File: src/rtl/axis_downsample.sv
// axis_downsample: majority-vote decimator for an oversampled 1-bit AXI-Stream.
// Each group of OVS_FACTOR chips (or fewer, when closed by tlast) yields one bit.
module axis_downsample #(
    parameter int OVS_FACTOR = 4
) (
    input  logic i_clk,
    input  logic i_rst,
    input  logic s_axis_tdata,
    input  logic s_axis_tvalid,
    input  logic s_axis_tlast,
    output logic s_axis_tready,
    output logic m_axis_tdata,
    output logic m_axis_tvalid,
    output logic m_axis_tlast,
    input  logic m_axis_tready,
    output logic o_short_group
);

    localparam int CW = $clog2(OVS_FACTOR);
    localparam int OW = $clog2(OVS_FACTOR + 1);
    localparam int VW = OW + 2;
    localparam logic [CW-1:0] CNT_MAX = CW'(OVS_FACTOR - 1);

    logic [CW-1:0] cnt;
    logic [OW-1:0] ones;
    logic [OW-1:0] k;
    logic [VW-1:0] n_chips;
    logic [VW-1:0] k_twice;
    logic          out_data;
    logic          out_valid;
    logic          out_last;
    logic          short_q;
    logic          accept;
    logic          close;
    logic          short_close;
    logic          vote;

    // Single output register: input may advance whenever it is empty or draining.
    assign s_axis_tready = !out_valid || m_axis_tready;
    assign m_axis_tdata  = out_data;
    assign m_axis_tvalid = out_valid;
    assign m_axis_tlast  = out_last;
    assign o_short_group = short_q;

    // Group bookkeeping and the vote; a tie falls to the closing chip.
    always_comb begin
        accept      = s_axis_tvalid && s_axis_tready;
        k           = ones + OW'(s_axis_tdata);
        n_chips     = VW'(cnt) + VW'(1);
        k_twice     = VW'(k) << 1;
        close       = accept && ((cnt == CNT_MAX) || s_axis_tlast);
        short_close = close && (cnt != CNT_MAX);
        if (k_twice > n_chips) begin
            vote = 1'b1;
        end else if (k_twice < n_chips) begin
            vote = 1'b0;
        end else begin
            vote = s_axis_tdata;
        end
    end

    // Chip and ones counters; they hold while no chip is accepted.
    always_ff @(posedge i_clk or posedge i_rst) begin
        if (i_rst) begin
            cnt  <= '0;
            ones <= '0;
        end else if (close) begin
            cnt  <= '0;
            ones <= '0;
        end else if (accept) begin
            cnt  <= cnt + CW'(1);
            ones <= k;
        end
    end

    // Output register: reload on group close, otherwise clear on handshake.
    always_ff @(posedge i_clk or posedge i_rst) begin
        if (i_rst) begin
            out_data  <= 1'b0;
            out_valid <= 1'b0;
            out_last  <= 1'b0;
        end else if (close) begin
            out_data  <= vote;
            out_valid <= 1'b1;
            out_last  <= s_axis_tlast;
        end else if (out_valid && m_axis_tready) begin
            out_valid <= 1'b0;
        end
    end

    // One-cycle flag for a group cut short by tlast.
    always_ff @(posedge i_clk or posedge i_rst) begin
        if (i_rst) begin
            short_q <= 1'b0;
        end else begin
            short_q <= short_close;
        end
    end

endmodule

File: config.mk
export PLATFORM = asap7
export DESIGN_NAME = axis_downsample
export DESIGN_NICKNAME = d
export VERILOG_FILES = /design/src/rtl/axis_downsample.sv
export SDC_FILE = /design/constraint.sdc
export NUM_CORES = 1
export LEC_CHECK = 0
export ABC_AREA = 1
export BUFFER_PORTS_ARGS = -buffer_cell BUFx4_ASAP7_75t_R
export CORE_AREA = 1 1 5.1 5.3
export CORNER = WC
export CTS_CLUSTER_SIZE = 12
export DETAILED_ROUTE_END_ITERATION = 8
export DIE_AREA = 0 0 6.1 6.3
export GPL_TIMING_DRIVEN = 0
export PLACE_DENSITY = 0.71
export SKIP_CTS_REPAIR_TIMING = 1
export SYNTH_ARGS = -nofsm -noshare
export SYNTH_HDL_FRONTEND = slang
export SYNTH_SLANG_ARGS = --single-unit
File: constraint.sdc
# times in ps, capacitances in fF
create_clock -name i_clk -period 790 [get_ports i_clk]
set_clock_uncertainty 15 [all_clocks]
set_input_delay 158 -clock i_clk [delete_from_list [all_inputs] [get_ports i_clk]]
set_output_delay 158 -clock i_clk [all_outputs]
set_load 1 [all_outputs]
File: asap7_excerpts/config.mk
# From asap7/config.mk (excerpt)
# The design's config.mk overrides what is set with ?=.
export DONT_USE_CELLS          = *x1p*_ASAP7* *xp*_ASAP7*
export DONT_USE_CELLS          += SDF* ICG*
export PLACE_DENSITY ?= 0.60
export MIN_ROUTING_LAYER       ?= M2
export MIN_CLK_ROUTING_LAYER   ?= M4
export MAX_ROUTING_LAYER       ?= M7
File: asap7_excerpts/tech.lef
# From asap7/lef/asap7_tech_1x_201209.lef (excerpt)
LAYER M2
  TYPE ROUTING ;
  DIRECTION HORIZONTAL ;
  WIDTH 0.018 ;
  PITCH 0.045 0.036 ;
END M2
LAYER M3
  TYPE ROUTING ;
  DIRECTION VERTICAL ;
  PITCH 0.036 ;
  WIDTH 0.018 ;
END M3
LAYER M4
  TYPE ROUTING ;
  DIRECTION HORIZONTAL ;
  PITCH 0.048 ;
  WIDTH 0.024 ;
END M4
LAYER M5
  TYPE ROUTING ;
  DIRECTION VERTICAL ;
  PITCH 0.048 ;
  WIDTH 0.024 ;
END M5
LAYER M6
  TYPE ROUTING ;
  DIRECTION HORIZONTAL ;
  PITCH 0.064 ;
  WIDTH 0.032 ;
END M6
LAYER M7
  TYPE ROUTING ;
  DIRECTION VERTICAL ;
  PITCH 0.064 ;
  WIDTH 0.032 ;
  TYPE ROUTING ;
  DIRECTION VERTICAL ;
END M7
# From asap7/lef/asap7sc7p5t_28_R_1x_220121a.lef (excerpt)
SITE asap7sc7p5t
  CLASS CORE ;
  SIZE 0.054 BY 0.270 ;
END asap7sc7p5t
File: asap7_excerpts/setRC.tcl
# From asap7/setRC.tcl (excerpt)
# kohm/um and fF/um, for estimates until the routed wires are extracted.
set_layer_rc -layer M2 -resistance 4.62311E-02 -capacitance 1.84542E-01
set_layer_rc -layer M3 -resistance 3.63251E-02 -capacitance 1.53955E-01
set_layer_rc -layer M4 -resistance 2.03083E-02 -capacitance 1.89434E-01
set_layer_rc -layer M5 -resistance 1.93005E-02 -capacitance 1.71593E-01
set_layer_rc -layer M6 -resistance 1.18619E-02 -capacitance 1.76146E-01
set_layer_rc -layer M7 -resistance 1.25311E-02 -capacitance 1.47030E-01
set_wire_rc -signal -resistance 3.23151E-02 -capacitance 1.73323E-01
set_wire_rc -clock -resistance 5.13971E-02 -capacitance 1.44549E-01
File: asap7_excerpts/cells.lib
/* An excerpt, not the whole library; the values are those that the flow read. Cells: for some kinds
   of gate, the type with the most instances after synthesis. It also covers part of the worst setup
   path after layout. Delay tables are given for some arcs of that path, cut to the rows and columns
   near its slews and loads. The other tables are samples, cut to their first index points. All
   files have the units and conditions of the first. Everything else is left out. */
/* asap7/lib/NLDM/asap7sc7p5t_INVBUF_RVT_SS_nldm_220122.lib.gz */
library (asap7sc7p5t_INVBUF_RVT_SS_nldm_211120) {
  delay_model : table_lookup;
  capacitive_load_unit (1,ff);
  leakage_power_unit : "1pW";
  time_unit : "1ps";
  voltage_unit : "1V";
  nom_temperature : 100;
  nom_voltage : 0.63;
  operating_conditions (PVT_0P63V_100C) {
    process : 1;
    temperature : 100;
    voltage : 0.63;
  }
  lu_table_template (delay_template_7x7_x1) {
    variable_1 : input_net_transition;
    variable_2 : total_output_net_capacitance;
  }
  cell (BUFx2_ASAP7_75t_R) {
    area : 0.0729;
    pin (Y) {
      direction : output;
      function : "A";
      timing () {
        related_pin : "A";
        timing_sense : positive_unate;
        timing_type : combinational;
        cell_fall (delay_template_7x7_x1) {
          index_1 ("5, 10, 20");
          index_2 ("1.44, 2.88, 5.76");
          values ( \
            "27.6902, 32.3373, 40.2369", \
            "29.3422, 33.9744, 41.8852", \
            "32.9584, 37.607, 45.5072" \
          );
        }
      }
    }
    pin (A) {
      direction : input;
      capacitance : 0.5065;
    }
  }
  cell (BUFx4_ASAP7_75t_R) {
    area : 0.10206;
    pin (Y) {
      direction : output;
      function : "A";
      timing () {
        related_pin : "A";
        timing_sense : positive_unate;
        timing_type : combinational;
        cell_fall (delay_template_7x7_x1) {
          index_1 ("5, 10, 20");
          index_2 ("2.88, 5.76, 11.52");
          values ( \
            "39.754, 45.3062, 54.242", \
            "41.3493, 46.899, 55.8737", \
            "44.8485, 50.4083, 59.4001" \
          );
        }
      }
    }
    pin (A) {
      direction : input;
      capacitance : 0.511385;
    }
  }
  cell (INVx1_ASAP7_75t_R) {
    area : 0.04374;
    leakage_power () {
      value : 707.158;
    }
    pin (Y) {
      direction : output;
      function : "!A";
    }
    pin (A) {
      direction : input;
      capacitance : 0.578766;
    }
  }
}
/* asap7/lib/NLDM/asap7sc7p5t_OA_RVT_SS_nldm_211120.lib.gz */
library (asap7sc7p5t_OA_RVT_SS_nldm_211120) {
  cell (OAI21x1_ASAP7_75t_R) {
    area : 0.11664;
    leakage_power () {
      value : 1909.21;
    }
    pin (Y) {
      direction : output;
      function : "(!A1 * !A2) + (!B)";
    }
    pin (A1) {
      direction : input;
      capacitance : 1.02824;
    }
    pin (A2) {
      direction : input;
      capacitance : 0.874367;
    }
    pin (B) {
      direction : input;
      capacitance : 1.16756;
    }
  }
}
/* asap7/lib/NLDM/asap7sc7p5t_SEQ_RVT_SS_nldm_220123.lib */
library (asap7sc7p5t_SEQ_RVT_SS_nldm_220123) {
  power_lut_template (passive_power_template_7x1) {
    variable_1 : input_transition_time;
  }
  cell (DFFASRHQNx1_ASAP7_75t_R) {
    area : 0.37908;
    leakage_power () {
      value : 4004.39;
    }
    pin (QN) {
      direction : output;
      function : "IQN";
    }
    pin (CLK) {
      direction : input;
      capacitance : 0.433982;
      internal_power () {
        when : "(!D * !RESETN * !SETN * !QN)";
        rise_power (passive_power_template_7x1) {
          index_1 ("5, 10, 20");
          values ( \
            "0.212268, 0.210696, 0.208206" \
          );
        }
      }
    }
    pin (D) {
      direction : input;
      capacitance : 0.527811;
    }
    pin (RESETN) {
      direction : input;
      capacitance : 0.704025;
    }
    pin (SETN) {
      direction : input;
      capacitance : 1.02641;
    }
    ff (IQN,IQNN) {
      clear : "!SETN";
      clocked_on : "CLK";
      next_state : "!D";
      preset : "!RESETN";
    }
  }
}
/* asap7/lib/NLDM/asap7sc7p5t_SIMPLE_RVT_SS_nldm_211120.lib.gz */
library (asap7sc7p5t_SIMPLE_RVT_SS_nldm_211120) {
  lu_table_template (delay_template_7x7_x1) {
    variable_1 : input_net_transition;
    variable_2 : total_output_net_capacitance;
  }
  cell (NAND2x1_ASAP7_75t_R) {
    area : 0.08748;
    leakage_power () {
      value : 1019.9;
    }
    pin (Y) {
      direction : output;
      function : "(!A) + (!B)";
    }
    pin (A) {
      direction : input;
      capacitance : 0.924899;
    }
    pin (B) {
      direction : input;
      capacitance : 0.924444;
    }
  }
  cell (NOR2x1_ASAP7_75t_R) {
    area : 0.08748;
    leakage_power () {
      value : 1352.53;
    }
    pin (Y) {
      direction : output;
      function : "(!A * !B)";
    }
    pin (A) {
      direction : input;
      capacitance : 0.940205;
    }
    pin (B) {
      direction : input;
      capacitance : 0.955654;
    }
  }
  cell (OR2x2_ASAP7_75t_R) {
    area : 0.08748;
    pin (Y) {
      direction : output;
      function : "(A) + (B)";
      timing () {
        related_pin : "B";
        timing_sense : positive_unate;
        timing_type : combinational;
        cell_fall (delay_template_7x7_x1) {
          index_1 ("10, 20, 40");
          index_2 ("1.44, 2.88, 5.76");
          values ( \
            "35.9717, 41.1937, 49.8034", \
            "38.7949, 44.0292, 52.6406", \
            "45.0362, 50.2291, 58.7949" \
          );
        }
      }
    }
    pin (A) {
      direction : input;
      capacitance : 0.473034;
    }
    pin (B) {
      direction : input;
      capacitance : 0.486821;
    }
  }
}
---- Cells and area after synthesis, for the excerpt's cell types ----
cells by type
  library cell                   count  total area (µm²)
  INVx1                          10     0.437
  DFFASRHQNx1                    9      3.412
  OAI21x1                        4      0.467
  NAND2x1                        4      0.350
  NOR2x1                         4      0.350
  OR2x2                          1      0.087
  BUFx2                          1      0.073
  types not in the excerpt (13)  22     2.493
  all cells                      55     7.669

---- Slew, load and delay along the final worst setup path ----
Loads are pin plus wire capacitance. Wire resistance can move a delay away from a plain table lookup.
launch
  path kind ............................... input to output
  arrival at the input port ............... 158.0 ps
arc by arc
  library cell  arc   transitions  wire delay to the input (ps)  input slew (ps)  fanout  load (fF)  arc delay (ps)  output arrival (ps)
  BUFx4         A->Y  fall->fall   0.0                           0.1              2       1.49       35.5            193.6
  OR2x2         B->Y  fall->fall   0.1                           16.9             1       0.79       35.5            229.2
  BUFx2         A->Y  fall->fall   0.1                           14.9             2       1.50       31.3            260.6
  BUFx4         A->Y  fall->fall   0.1                           15.1             1       1.17       39.8            300.4
end of the path
  arrival ................................. 300.6 ps
  data required time ...................... 617.0 ps
  setup slack ............................. 316.4 ps

==> impl_summary.log <==
[metrics] status: finished clean
[metrics] number of setup violations in the final report: 0
[metrics] portion of total power attributed to the clock network: 0.172
[metrics] post-synthesis sequential area ratio: 0.445
[metrics] unrepaired setup endpoints after global routing: no
[metrics] Antenna Nets Post-Route: 0
[metrics] post-DR wirelength/cell: 1.08 µm
[metrics] source-to-sink clock delay at the later pin of the worst-skew pair: 57 ps
[metrics] HP Class: reg2reg
[metrics] die span in y: 6.30 µm
[metrics] Setup CP Type: in2out
[metrics] number of port buffers: 10
[metrics] clk sinks: 9
[metrics] slack of the critical path: 316 ps
[metrics] Post-DP HPWL: 96.8 µm
[metrics] detail-routed via count per cell: 4.81
[metrics] worst setup slack before clock tree synthesis: 317 ps
[metrics] footprint of the multi-input gates: 3.44 µm²
[metrics] number of distinct library cells after synthesis: 20
[metrics] cell seen most often among critical-path stages: BUFx4
[metrics] power share of the combinational group: 0.433
[metrics] Largest stage delay, worst path: 40 ps
[metrics] buffers and inverters on the worst path: 3
[metrics] Startpoint Class: input pin
[metrics] Post-Syn Area per Cell: 0.139 µm²
[metrics] Clock Tree Root: BUFx2
[metrics] total number of vias: 515
[metrics] CTS clk-pin slew, worst paths: 29 ps
[metrics] pin count of the biggest net entering global routing: 10
[metrics] Reg area: 3.41 µm²
[metrics] detailed-routed wire length on M3: 58 µm
[metrics] Yosys warning count: 1
[metrics] area overhead of the layout relative to synthesis: 33.1%
[metrics] count of standard-cell rows: 15
[metrics] core footprint: 16.4 µm²
[metrics] switching power summed over all nets: 0.0000172 W
[metrics] transition at the pin with the smallest max-transition slack: 122 ps
[metrics] Total Wirelength: 116 µm
[metrics] DRT M2 WL: 41 µm
[metrics] initial DRC count: 0
[metrics] Crit path max-delay family: buffers and inverters
[metrics] die area: 38.4 µm²
[metrics] endpoint required time on the critical path: 617 ps
[metrics] Setup crit end kind: output port
[metrics] number of buffers on the longest clock path: 2
[metrics] switching power as a share of total power: 0.390
[metrics] global router's overall resource usage: 0.0424
[metrics] period utilisation layout: 0.599
[metrics] number of endpoints with negative hold slack in the final report: 0
[metrics] critical hold path startpoint: ones[1]$_DFFE_PP0P_
[metrics] H-tree depth: 1
[metrics] Final min period: 474 ps
[metrics] M4 Wirelength: 6 µm
[metrics] number of nets in the layout: 84
[metrics] number of fill cells: 104
[metrics] worst path cell trace: BUFx4 > OR2x2 > BUFx2 > BUFx4
[metrics] fraction of layout instances using a drive strength above 1: 0.377
[metrics] Initial Util: 0.468
[metrics] most used cells in the layout excluding fill and tap cells: 10 x INVx1, 10 x BUFx4, 9 x DFFASRHQNx1, 9 x TIEHIx1, 5 x BUFx2
[metrics] cell internal power dissipation: 0.0000268 W
[metrics] MaxCap Viol Count: 0
[metrics] hold path endpoint: ones[1]$_DFFE_PP0P_
[metrics] number of primary I/O pins: 11
[metrics] VDD IR-drop max: 1.13 mV
[metrics] Residual DRC: 0
[metrics] endpoint of the worst-slack reg-to-reg timing path: cnt[1]$_DFFE_PP0P_
[metrics] remaining global-route overflow: 0
[metrics] global-route wire length before repair: 200 µm
[metrics] power density over the cells: 4320 mW/mm²
[metrics] TritonCTS clock tree: built
[metrics] Sequential Power Share: 0.395
[metrics] vias in the first global route: 524
[metrics] biggest fanout along the worst timing path: 2
[metrics] Post-Route Setup TNS: 0 ps
[metrics] total of flip-flops plus latches after synthesis: 9
[metrics] R2R setup slack: 463 ps
[metrics] Reg-to-Reg Start: cnt[0]$_DFFE_PP0P_
[metrics] peak clock frequency supported by timing: 2.11 GHz
[metrics] n_diodes: 0
[metrics] Mapped Cells: 55
[metrics] Pins Over Slew Limit: 0
[metrics] Hold Path Cell Cnt: 1
[metrics] number of iterations in the first detailed-routing pass: 1
[metrics] worst slew margin relative to its limit: 0.619
[metrics] routability congestion estimate: 0.467
[metrics] static leakage: 93.2 nW
[metrics] die span in x: 6.10 µm
[metrics] CP Data Arrival Time: 301 ps
[metrics] synthesized area: 7.67 µm²
[metrics] slowest CP cell: BUFx4
[metrics] Reg2Reg Depth: 5
[metrics] TritonCTS Buffers: 3
flip-flops by register name, indices dropped and copies added, names as in the netlist:
name / flops
o_short_group: 1
m_axis_tdata: 1
m_axis_tvalid: 1
cnt: 2
m_axis_tlast: 1
ones: 3
synthesized netlist by cell type, drive strengths merged:
cell	count	area, µm²
TIEHI	1	0.0437
AND2	2	0.175
NAND2	4	0.350
OAI22	3	0.437
AO21	1	0.0875
NAND3	1	0.160
AOI21	2	0.233
OR2	1	0.0875
AO22	1	0.146
BUF	1	0.0729
INV	14	0.700
DFFASRHQN	9	3.41
XOR2	2	0.321
OAI21	4	0.467
OA21	1	0.102
AND3	1	0.0875
NOR2	7	0.787
kinds of logic after synthesis:
kind of cell    Yosys count  share of synthesized area
compound gates           12                      0.192
simple gates             16                      0.215
xor+xnor                  2                     0.0418
flops                     9                      0.445
other cells               1                    0.00570
buf+inv                  15                      0.101
power groups by stage:
stage	combinational, W	sequential (W)	clock [W]
5_1_grt	0.0000202	0.0000177	0.00000807
4_1_cts	0.0000193	0.0000175	0.00000774
6_report	0.0000191	0.0000174	0.00000757
2_1_floorplan	0.0000148	0.0000173	0
3_5_place_dp	0.0000192	0.0000177	0
3_3_place_gp	0.0000191	0.0000176	0
final cells by class:
type                       instances  area share
tie                                9      0.0386
multi-input combinational         30       0.337
sequential                         9       0.334
buffer                             1     0.00714
inverter                          14      0.0686
timing repair buffer              10       0.100
tap                               30      0.0857
clock buffer                       4      0.0286
worst max-delay path by stage:
stage,startpoint,endpoint,slack (ps),cells after the start
6_report,m_axis_tready,s_axis_tready,316,4
5_1_grt,m_axis_tready,s_axis_tready,315,4
4_1_cts,m_axis_tready,s_axis_tready,316,4
3_5_place_dp,m_axis_tready,s_axis_tready,317,4
3_3_place_gp,m_axis_tready,s_axis_tready,317,4
2_1_floorplan,m_axis_tready,s_axis_tready,397,2
metrics by stage:
stage / utilization / instances / total power, W / hold slack, ps / instance area, µm²
2_1_floorplan: - / 63 / 0.0000321 / 74.0 / 8.02
3_3_place_gp: 0.604 / 103 / 0.0000367 / 79.3 / 9.91
3_5_place_dp: 0.604 / 103 / 0.0000369 / 80.5 / 9.91
4_1_cts: 0.622 / 107 / 0.0000445 / 80.1 / 10.2
5_1_grt: 0.622 / 107 / 0.0000460 / 82.0 / 10.2
6_report: 0.622 / 107 / 0.0000440 / 79.4 / 10.2
per-layer routing:
layer | vias to the layer above | share of wire | GRT usage
M1 | 201 | - | -
M2 | 283 | 0.35 | 0.0800
M3 | 16 | 0.50 | 0.0806
M4 | 15 | 0.052 | 0.0183
M5 | 0 | 0.078 | 0.0305
M6 | 0 | 0 | 0
M7 | - | 0 | 0
Note: power is estimated with default switching activity, not from simulation.
